==> src/rtl/sd_block_seq_if.sv <==
// Handshake bundle between sd_block_seq and its controller, command, D-line and processing peers.
// master is the sequencer side; slave is everything the sequencer talks to.
interface sd_block_seq_if;
  logic        istart;
  logic [31:0] iblk_first;
  logic [15:0] iblk_count;
  logic        ocmd_start;
  logic [5:0]  ocmd_index;
  logic [31:0] ocmd_arg;
  logic        icmd_done;
  logic        icmd_fail;
  logic        ostart_read;
  logic        ostart_write;
  logic        id_done;
  logic        id_crc_fail;
  logic        oproc_start;
  logic        iproc_done;
  logic        obusy;
  logic        odone;
  logic [1:0]  oerr;

  modport master (
    input  istart, iblk_first, iblk_count, icmd_done, icmd_fail,
           id_done, id_crc_fail, iproc_done,
    output ocmd_start, ocmd_index, ocmd_arg, ostart_read, ostart_write,
           oproc_start, obusy, odone, oerr
  );

  modport slave (
    output istart, iblk_first, iblk_count, icmd_done, icmd_fail,
           id_done, id_crc_fail, iproc_done,
    input  ocmd_start, ocmd_index, ocmd_arg, ostart_read, ostart_write,
           oproc_start, obusy, odone, oerr
  );
endinterface

==> src/rtl/sd_block_seq.sv <==
// Per-block CMD17/read/process/CMD24/write sequencer; Moore strobes one cycle after the deciding edge, waits on peers indefinitely.
// SD_BLOCK_SEQ_TIMEOUT_EN adds a per-wait-state watchdog (TIMEOUT cycles, oerr=3).
module sd_block_seq #(
  parameter int MAX_RETRY = 3
`ifdef SD_BLOCK_SEQ_TIMEOUT_EN
  , parameter logic [23:0] TIMEOUT = 24'd2500000
`endif
) (
  input  logic          iclk,
  input  logic          irst,
  sd_block_seq_if.master bus
);

  localparam logic [3:0] MAX_R  = 4'(MAX_RETRY);
  localparam logic [5:0] IDX_RD = 6'd17;
  localparam logic [5:0] IDX_WR = 6'd24;

  typedef enum logic [3:0] {
    S_IDLE, S_RD_CMD, S_RD_CMD_W, S_RD_GO, S_RD_W, S_PROC, S_PROC_W,
    S_WR_CMD, S_WR_CMD_W, S_WR_GO, S_WR_W, S_NEXT, S_DONE, S_FAIL
  } state_t;

  state_t      state, state_nx;
  logic [31:0] addr;
  logic [15:0] remain;
  logic [3:0]  retry;
  logic [1:0]  err;
  logic        err_set;
  logic [1:0]  err_code;
  logic        retry_inc;
  logic        accept;
  logic        wd_hit;

`ifdef SD_BLOCK_SEQ_TIMEOUT_EN
  logic [23:0] wd;
  logic        in_wait;

  assign in_wait = (state == S_RD_CMD_W) || (state == S_RD_W) || (state == S_PROC_W) ||
                   (state == S_WR_CMD_W) || (state == S_WR_W);
  assign wd_hit  = in_wait && (wd == TIMEOUT - 24'd1);

  // Restarts on every state change so each wait gets the full budget.
  always_ff @(posedge iclk or posedge irst) begin
    if (irst)
      wd <= 24'd0;
    else if (!in_wait || state_nx != state)
      wd <= 24'd0;
    else
      wd <= wd + 24'd1;
  end
`else
  assign wd_hit = 1'b0;
`endif

  assign accept = (state == S_IDLE) && bus.istart;

  always_comb begin
    state_nx  = state;
    err_set   = 1'b0;
    err_code  = 2'd0;
    retry_inc = 1'b0;
    unique case (state)
      S_IDLE: begin
        if (bus.istart)
          state_nx = (bus.iblk_count == 16'd0) ? S_DONE : S_RD_CMD;
      end
      S_RD_CMD: state_nx = S_RD_CMD_W;
      S_RD_CMD_W: begin
        if (bus.icmd_fail) begin
          state_nx = S_FAIL; err_set = 1'b1; err_code = 2'd1;
        end else if (bus.icmd_done) begin
          state_nx = S_RD_GO;
        end else if (wd_hit) begin
          state_nx = S_FAIL; err_set = 1'b1; err_code = 2'd3;
        end
      end
      S_RD_GO: state_nx = S_RD_W;
      S_RD_W: begin
        if (bus.id_done) begin
          if (!bus.id_crc_fail) begin
            state_nx = S_PROC;
          end else if (retry == MAX_R) begin
            state_nx = S_FAIL; err_set = 1'b1; err_code = 2'd2;
          end else begin
            state_nx  = S_RD_CMD;
            retry_inc = 1'b1;
          end
        end else if (wd_hit) begin
          state_nx = S_FAIL; err_set = 1'b1; err_code = 2'd3;
        end
      end
      S_PROC: state_nx = S_PROC_W;
      S_PROC_W: begin
        if (bus.iproc_done) begin
          state_nx = S_WR_CMD;
        end else if (wd_hit) begin
          state_nx = S_FAIL; err_set = 1'b1; err_code = 2'd3;
        end
      end
      S_WR_CMD: state_nx = S_WR_CMD_W;
      S_WR_CMD_W: begin
        if (bus.icmd_fail) begin
          state_nx = S_FAIL; err_set = 1'b1; err_code = 2'd1;
        end else if (bus.icmd_done) begin
          state_nx = S_WR_GO;
        end else if (wd_hit) begin
          state_nx = S_FAIL; err_set = 1'b1; err_code = 2'd3;
        end
      end
      S_WR_GO: state_nx = S_WR_W;
      S_WR_W: begin
        if (bus.id_done) begin
          state_nx = S_NEXT;
        end else if (wd_hit) begin
          state_nx = S_FAIL; err_set = 1'b1; err_code = 2'd3;
        end
      end
      S_NEXT:  state_nx = (remain == 16'd1) ? S_DONE : S_RD_CMD;
      S_DONE:  state_nx = S_IDLE;
      S_FAIL:  state_nx = S_IDLE;
      default: state_nx = S_IDLE;
    endcase
  end

  always_ff @(posedge iclk or posedge irst) begin
    if (irst) begin
      state  <= S_IDLE;
      addr   <= 32'd0;
      remain <= 16'd0;
      retry  <= 4'd0;
      err    <= 2'd0;
    end else begin
      state <= state_nx;
      if (accept) begin
        addr   <= bus.iblk_first;
        remain <= bus.iblk_count;
        retry  <= 4'd0;
        err    <= 2'd0;
      end
      // Address wraps modulo 2^32 by design; no overflow check.
      if (state == S_NEXT) begin
        addr   <= addr + 32'd1;
        remain <= remain - 16'd1;
        retry  <= 4'd0;
      end
      if (retry_inc)
        retry <= retry + 4'd1;
      if (err_set)
        err <= err_code;
    end
  end

  always_comb begin
    bus.ocmd_index = 6'd0;
    unique case (state)
      S_RD_CMD, S_RD_CMD_W, S_RD_GO, S_RD_W: bus.ocmd_index = IDX_RD;
      S_WR_CMD, S_WR_CMD_W, S_WR_GO, S_WR_W: bus.ocmd_index = IDX_WR;
      default:                               bus.ocmd_index = 6'd0;
    endcase
  end

  assign bus.ocmd_start   = (state == S_RD_CMD) || (state == S_WR_CMD);
  assign bus.ocmd_arg     = addr;
  assign bus.ostart_read  = (state == S_RD_GO);
  assign bus.ostart_write = (state == S_WR_GO);
  assign bus.oproc_start  = (state == S_PROC);
  assign bus.obusy        = (state != S_IDLE);
  assign bus.odone        = (state == S_DONE);
  assign bus.oerr         = err;

endmodule

==> src/flat_wrapper.sv <==
// flat-port wrapper written by rule: the top's interface ports become plain ports
module sd_block_seq_flat 
#(
  parameter int MAX_RETRY = 3

)
  (iclk, irst, bus_istart, bus_iblk_first, bus_iblk_count, bus_icmd_done, bus_icmd_fail, bus_id_done, bus_id_crc_fail, bus_iproc_done, bus_ocmd_start, bus_ocmd_index, bus_ocmd_arg, bus_ostart_read, bus_ostart_write, bus_oproc_start, bus_obusy, bus_odone, bus_oerr);
  sd_block_seq_if bus_i ();
  input  logic iclk;
  input  logic irst;
  input wire logic [$bits(bus_i.istart)-1:0] bus_istart;
  input wire logic [$bits(bus_i.iblk_first)-1:0] bus_iblk_first;
  input wire logic [$bits(bus_i.iblk_count)-1:0] bus_iblk_count;
  input wire logic [$bits(bus_i.icmd_done)-1:0] bus_icmd_done;
  input wire logic [$bits(bus_i.icmd_fail)-1:0] bus_icmd_fail;
  input wire logic [$bits(bus_i.id_done)-1:0] bus_id_done;
  input wire logic [$bits(bus_i.id_crc_fail)-1:0] bus_id_crc_fail;
  input wire logic [$bits(bus_i.iproc_done)-1:0] bus_iproc_done;
  output wire logic [$bits(bus_i.ocmd_start)-1:0] bus_ocmd_start;
  output wire logic [$bits(bus_i.ocmd_index)-1:0] bus_ocmd_index;
  output wire logic [$bits(bus_i.ocmd_arg)-1:0] bus_ocmd_arg;
  output wire logic [$bits(bus_i.ostart_read)-1:0] bus_ostart_read;
  output wire logic [$bits(bus_i.ostart_write)-1:0] bus_ostart_write;
  output wire logic [$bits(bus_i.oproc_start)-1:0] bus_oproc_start;
  output wire logic [$bits(bus_i.obusy)-1:0] bus_obusy;
  output wire logic [$bits(bus_i.odone)-1:0] bus_odone;
  output wire logic [$bits(bus_i.oerr)-1:0] bus_oerr;
  assign bus_i.istart = bus_istart;
  assign bus_i.iblk_first = bus_iblk_first;
  assign bus_i.iblk_count = bus_iblk_count;
  assign bus_i.icmd_done = bus_icmd_done;
  assign bus_i.icmd_fail = bus_icmd_fail;
  assign bus_i.id_done = bus_id_done;
  assign bus_i.id_crc_fail = bus_id_crc_fail;
  assign bus_i.iproc_done = bus_iproc_done;
  assign bus_ocmd_start = bus_i.ocmd_start;
  assign bus_ocmd_index = bus_i.ocmd_index;
  assign bus_ocmd_arg = bus_i.ocmd_arg;
  assign bus_ostart_read = bus_i.ostart_read;
  assign bus_ostart_write = bus_i.ostart_write;
  assign bus_oproc_start = bus_i.oproc_start;
  assign bus_obusy = bus_i.obusy;
  assign bus_odone = bus_i.odone;
  assign bus_oerr = bus_i.oerr;
  sd_block_seq #(.MAX_RETRY(MAX_RETRY)) u_core (.iclk(iclk), .irst(irst), .bus(bus_i));
endmodule
==> config.mk <==
export PLATFORM = asap7
export DESIGN_NAME = sd_block_seq_flat
export DESIGN_NICKNAME = d
export VERILOG_FILES = /design/src/rtl/sd_block_seq_if.sv /design/src/rtl/sd_block_seq.sv /design/src/flat_wrapper.sv
export SDC_FILE = /design/constraint.sdc
export NUM_CORES = 1
export LEC_CHECK = 0
export ABC_CLOCK_PERIOD_IN_PS = 400
export BUFFER_PORTS_ARGS = -buffer_cell BUFx4_ASAP7_75t_R
export CAP_MARGIN = 40
export CORE_MARGIN = 3
export CORE_UTILIZATION = 40
export CORNER = BC
export DETAILED_ROUTE_END_ITERATION = 12
export HOLD_SLACK_MARGIN = 5.0
export PLACE_DENSITY = 0.72
export RECOVER_POWER = 50
export SETUP_SLACK_MARGIN = 50.0
export SLEW_MARGIN = 25
export SYNTH_ARGS = -nofsm -noshare
export SYNTH_HDL_FRONTEND = slang
export SYNTH_SLANG_ARGS = --single-unit
==> constraint.sdc <==
# times in ps, capacitances in fF
create_clock -name iclk -period 400 [get_ports iclk]
set_clock_uncertainty 10 [all_clocks]
set_input_delay 60 -clock iclk [delete_from_list [all_inputs] [get_ports iclk]]
set_output_delay 60 -clock iclk [all_outputs]
set_load 5 [all_outputs]
==> results of run 1 <==
synthesized netlist by cell type, types with 2 or more instances:
master and instances:
DFFASRHQNx1 58, INVx1 57, AO21x1 50, AND3x1 26, BUFx2 23, NOR2x1 23
OR3x1 22, AO32x1 20, NAND2x1 20, AND2x2 17, OR2x2 14, OR4x1 14
AND4x1 13, OA211x2 11, AO221x1 10, OAI21x1 10, AOI21x1 9, AND5x1 7
OA21x2 5, OR5x1 5, AOI211x1 4, OAI22x1 4, XNOR2x2 4, BUFx3 3
AO222x2 2, AO31x2 2, NOR3x1 2, OA222x2 2, OA22x2 2, OA31x2 2
XOR2x2 2
worst max-delay path by stage:
stage | to | slack [ps]
floorplan | bus_ocmd_index[4] | 164
global placement | u_core.remain[7] | 112
detailed placement | u_core.remain[7] | 106
CTS | bus_ocmd_index[4] | 81
global route | bus_ocmd_index[4] | 74
finish | bus_ocmd_index[4] | 79
power by group through the flow:
stage | registers (W) | clock network, W | logic, W
floorplan | 0.000450 | 0 | 0.000704
global placement | 0.000488 | 0 | 0.000876
detailed placement | 0.000491 | 0 | 0.000883
CTS | 0.000488 | 0.000188 | 0.000886
global route | 0.000498 | 0.000197 | 0.000918
finish | 0.000490 | 0.000187 | 0.000882
cell usage in the layout, fill, tap and decap left out, types with 7 or more instances in the layout:
cell,instances
AND2x2,17
AND4x1,13
OA211x2,11
AO21x1,50
NOR2x1,23
BUFx4,107
AOI21x1,9
AO221x1,10
AND5x1,7
AO32x1,20
TIEHIx1,58
OR4x1,14
INVx1,57
OR3x1,22
AND3x1,26
DFFASRHQNx1,58
OR2x2,14
NAND2x1,20
OAI21x1,10
cells by family (layout without fill, tap and decap cells):
kind of cell    after synthesis  after routing  synth area share, %
buf+inv                      84            177                7.637
compound gates              136            136                26.98
xor+xnor                      6              6                1.636
simple gates                165            165                26.21
flops                        58             58                37.39
other cells                   2             61               0.1488
registers in the layout, summed over array words and instances, names as in the netlist:
| name | cells |
|---|---|
| u_core.bus.ocmd_arg | 32 |
| u_core.remain | 16 |
| u_core.retry | 4 |
| u_core.state | 4 |
| u_core.bus.oerr | 2 |
metal layers:
layer	wire length [um]	up-vias	global-route usage, %	share of wire [%]
M5	103	0	2.421	6.1
M3	753	399	11.35	45
M1	-	1886	-	-
M4	240	83	3.258	14
M7	0	-	0	0
M6	0	0	0	0
M2	588	2795	12.67	35
critical path, stage by stage (launching register included):
cell	delay [ps]
DFFASRHQNx1	77
NOR2x1	40
INVx1	15
AND3x1	19
AO21x1	15
OR2x2	16
BUFx4	20
through the flow:
stage	area, um2	hold WS, ps	util [%]	total power, W	instances
4_1_cts	74.37	20.60	51.76	0.001561	691
3_5_place_dp	72.59	35.21	50.52	0.001375	676
3_3_place_gp	72.59	35.29	50.52	0.001364	676
5_1_grt	74.30	19.39	51.70	0.001613	691
6_report	74.30	22.29	51.70	0.001559	691
2_1_floorplan	61.38	32.40	-	0.001154	510
final cells by class:
type	instances	share of cell area, %
tie	61	3.591
inverter	58	3.434
clock buffer	14	2.296
timing repair buffer	104	14.15
multi-input combinational	307	43.39
tap	88	3.454
clock inverter	1	0.09812
sequential	58	29.59
==> impl_metrics.csv, run 1 <==
group,metric,value,unit
power_and_ir_drop,switching_share,43.32,%
worst_setup_path,regToRegSetupSlack,98,ps
yosys,yosysSeqAreaShare,37.39,%
power_and_ir_drop,leakagePower,38.24,nW
yosys,ys_seq_elements,58,
cells_and_area,drive_gt1_share,30.85,%
worst_setup_path,worstPathArrival,251,ps
clock_network,clk_pin_slew,15,ps
clock_network,htreeDepth,3,
worst_setup_path,worst-path-max-fanout,13,
worst_setup_path,startpoint,"u_core.state[0]",
hold_path,whs_endpoint,"u_core.bus.ocmd_arg[12]",
yosys,ys_async_sr_fraction,100.0,%
place,gp_congestion,0.5501,
clock_network,cts_setup_buffers,0,
routing,num_vias,5163,
floorplan,die_w,18.12,um
timing,worstMarginPinSlew,214.9,ps
worst_setup_path,crit_path_end_kind,"primary output",
clock_network,cts_tree,"built",
place,pre_cts_ws,105.9,ps
clock_network,cts_buffers,9,
floorplan,fp.dieArea,328.5,um2
yosys,avgSynthCellArea,0.1304,um2
routing,vias_per_cell,7.472,
global_route,grt_pass1_wl,2527,um
yosys,synth_cell_types,39,
yosys,synth_top_area_share,37.39,%
floorplan,die_height,18.12,um
worst_setup_path,rr_startpoint,"u_core.state[2]",
worst_setup_path,critical_path_class,"register to primary output",
yosys,synth_top_cell_by_area,"DFFASRHQNx1",
hold_path,hold_start,"bus_iblk_first[12]",
power_and_ir_drop,peakVddDrop,0.004313,V
floorplan,rows,44,
routing,drt-wirelength-per-cell,2.440,um
timing,setup_ws,79.08,ps
clock_network,hold_buffers,0,
timing,setup_viol,0,
power_and_ir_drop,p_sw,0.0006753,W
global_route,grt_use_total,6.058,%
power_and_ir_drop,internal_power,0.0008836,W
timing,tns,0,ps
hold_path,holdPathStages,3,
timing,slew-limit-headroom,32.85,%
clock_network,ctsResizeCount,0,
worst_setup_path,rr_worst_depth,5,
run_status,status,"complete, no violations",
clock_network,root_buffer,"BUFx4",
clock_network,clock_latency,47,ps
power_and_ir_drop,pwr-share-seq,31.4,%
yosys,ys_top_cells_by_area,"DFFASRHQNx1 37%, AO21x1 7.4%, INVx1 4.2%, AO32x1 4.0%, AND3x1 3.9%",
routing,drcViolationCount,0,
yosys,synthFlopType,"DFFASRHQNx1",
floorplan,core_region_area,143.7,um2
timing,slew_violations,0,
floorplan,initial_core_util,40.92,%
yosys,synth.cell_area,58.80,um2
cells_and_area,nFillCells,798,
place,numPortBuffers,98,
timing,max_freq,3116,MHz
power_and_ir_drop,clock_power_share,12.0,%
routing,drt-total-wl,1686,um
clock_network,clk_path_buf_depth,2,
power_and_ir_drop,p_comb_share,56.6,%
hold_path,hold_path.class,"primary input to register",
worst_setup_path,cp-start-kind,"register",
cells_and_area,final_nets,655,
job,max-cap-violations,0,
power_and_ir_drop,power_density,20980,nW/um2
cells_and_area,area_growth,26.36,%
yosys,synth_warnings,1,
timing,period_minus_slack,320.9,ps
yosys,synth_cells,451,
global_route,grt_pass1_vias,4588,
timing,rsz0062_at_grt,"no",
routing,drtIter0Drc,176,
cells_and_area,seqCellArea,21.99,um2
worst_setup_path,cp_data_required_time,330,ps
worst_setup_path,r2r-end,"u_core.remain[7]",
global_route,overflow,0,
timing,hold_viol,0,
cells_and_area,antenna_cells,0,
cells_and_area,multi_input_area,32.24,um2
clock_network,cts_sinks,58,
routing,drt-pass1-iter-count,4,
place,hpwl,1286,um
global_route,grt_max_degree,59,
floorplan,ioPinCount,102,
routing,ant_nets,0,
timing,fin_crit_sh,80.23,%
(Power assumes the default switching activity.)
==> run 2, diff against run 1 <==
ABC_CLOCK_PERIOD_IN_PS = 330   (was 400)
clock period = 330 ps   (was 400 ps; I/O delays follow)
==> run 2 against run 1 <==
  * Combinational power is 28% higher
  * Via count is 0.33% higher
  * Utilization is 0.84 points higher
  * Sequential share of layout area is 0.47 points lower
  * Global-route usage hardly changed
  * Wire length is 0.12% lower
  * Final cell count is 1.9% higher
  * Clock power is 19% higher
  * Largest cell class unchanged
  * Largest power group unchanged
==> impl_metrics.csv, run 2 (synthesis gave the netlist of run 1 again) <==
group,metric,value,unit
run_status,status,"complete, no violations",
cells_and_area,antenna_cells,0,
floorplan,die_height,18.12,um
worst_setup_path,worstPathArrival,213,ps
timing,fin_hold_ws,9.937,ps
clock_network,hold_buffers,0,
power_and_ir_drop,power_density,25400,nW/um2
clock_network,cts_tree,"built",
hold_path,holdPathStages,3,
routing,drt-wirelength-per-cell,2.392,um
global_route,grt_pass1_wl,2529,um
place,placed_area,73.15,um2
global_route,overflow,0,
clock_network,clk_pin_slew,17,ps
place,gp_congestion,0.5745,
timing,hold_viol,0,
worst_setup_path,crit_path_end_kind,"primary output",
worst_setup_path,r2r-end,"u_core.remain[0]",
routing,ant_nets,0,
cells_and_area,final_nets,667,
global_route,grt_use_total,6.066,%
worst_setup_path,critical_path_class,"register to primary output",
cells_and_area,drive_gt1_share,32.47,%
routing,drtIter0Drc,143,
timing,max_freq,3665,MHz
floorplan,initial_core_util,40.92,%
worst_setup_path,rr_startpoint,"u_core.state[1]",
clock_network,clk_path_buf_depth,2,
power_and_ir_drop,leakagePower,39.27,nW
worst_setup_path,crit_slowest_cell,"DFFASRHQNx1",
hold_path,hold_start,"bus_iblk_first[9]",
cells_and_area,layout_common_cells,"107 x BUFx4, 58 x DFFASRHQNx1, 58 x TIEHIx1",
clock_network,cts_buffers,9,
worst_setup_path,slowest_delay,57,ps
routing,drt-total-wl,1684,um
timing,rsz0062_at_grt,"no",
timing,tns,0,ps
clock_network,cts_sinks,58,
floorplan,die_w,18.12,um
global_route,grt_max_degree,45,
clock_network,clock_latency,47,ps
power_and_ir_drop,peakVddDrop,0.004656,V
cells_and_area,largest_reg_flops,32,
routing,drcViolationCount,0,
hold_path,hold_path.class,"primary input to register",
timing,slew_violations,0,
worst_setup_path,cp_cell_sequence,"BUFx3, AND4x1, INVx1, BUFx4",
routing,vias_per_cell,7.358,
floorplan,core_region_area,143.7,um2
worst_setup_path,worst-path-max-fanout,11,
floorplan,rows,44,
job,max-cap-violations,0,
worst_setup_path,rr_worst_depth,6,
worst_setup_path,cp_data_required_time,271,ps
worst_setup_path,regToRegSetupSlack,60,ps
timing,worstMarginPinSlew,156.4,ps
floorplan,ioPinCount,102,
timing,period_minus_slack,272.8,ps
timing,fin_crit_sh,82.67,%
timing,setup_viol,0,
routing,num_vias,5180,
routing,drt-pass1-iter-count,4,
global_route,grt_pass1_vias,4719,
cells_and_area,area_growth,28.42,%
floorplan,fp.dieArea,328.5,um2
place,numPortBuffers,98,
hold_path,whs_endpoint,"u_core.bus.ocmd_arg[9]",
clock_network,root_buffer,"BUFx4",
worst_setup_path,cp-start-kind,"register",
cells_and_area,postLayoutCellArea,75.51,um2
cells_and_area,final_common_cell,"BUFx4",
place,hpwl,1318,um
timing,slew-limit-headroom,51.14,%
clock_network,htreeDepth,3,
[run 2: cell types whose count changed in the layout (fill, tap and decap cells not counted), sizes merged]
cell,previous run,this run
BUF,118,131
[run 2: where the power goes]
| group | switching, W | internal (W) | total (W) | leakage, nW |
|---|---|---|---|---|
| clock | 0.0000971 | 0.000125 | 0.000222 | 1.40 |
| sequential | 0.000143 | 0.000419 | 0.000562 | 6.59 |
| combinational | 0.000588 | 0.000545 | 0.00113 | 31.3 |
[run 2: cell type report]
| class | count | area, um2 |
|---|---|---|
| fillers | 777 | 68.19 |
| well taps | 88 | 2.566 |
| clock inverters | 1 | 0.07290 |
| clock buffers | 15 | 1.720 |
| multi-input cells | 307 | 32.29 |
| repair buffers | 116 | 11.65 |
| inverters | 58 | 2.552 |
| flip-flops and latches | 58 | 21.99 |
| tie cells | 61 | 2.668 |
[run 2: how the worst max path moves through the flow]
stage                    start                       to  depth (start not counted)
3_5_place_dp   u_core.state[2]  u_core.bus.ocmd_arg[16]                          6
6_report       u_core.state[1]                bus_obusy                          4
2_1_floorplan  u_core.state[0]        bus_ocmd_index[4]                          5
4_1_cts        u_core.state[1]        bus_ocmd_index[4]                          6
3_3_place_gp   u_core.state[2]  u_core.bus.ocmd_arg[16]                          6
5_1_grt        u_core.state[1]                bus_obusy                          4
[run 2: routing by layer]
metal | GRT usage, % | up-vias | wire length (um)
M7 | 0 | - | 0
M6 | 0 | 0 | 0
M5 | 2.396 | 0 | 98
M4 | 3.390 | 79 | 270
M3 | 11.38 | 426 | 765
M2 | 12.60 | 2764 | 550
M1 | - | 1911 | -
[run 2: critical path: cells and delay by family, from the launching register on]
| family | cells | cell delay (ps) |
|---|---|---|
| buf+inv | 3 | 67 |
| simple gates | 1 | 40 |
| flops | 1 | 57 |
[run 2: timing repair]
item | 4_1_cts | 5_1_grt
setup endpoints to repair | 3 | 1
setup buffers | 9 | 0
resized for setup | 0 | 1
[run 2: through the flow]
stage	utilization [%]	std cells	worst slack [ps]	power (W)
5_1_grt	52.55	704	50.01	0.001983
6_report	52.55	704	57.18	0.001918
3_5_place_dp	50.90	679	60.51	0.001669
4_1_cts	52.70	704	56.26	0.001921
2_1_floorplan	-	510	104.4	0.001398
3_3_place_gp	50.68	678	65.82	0.001652
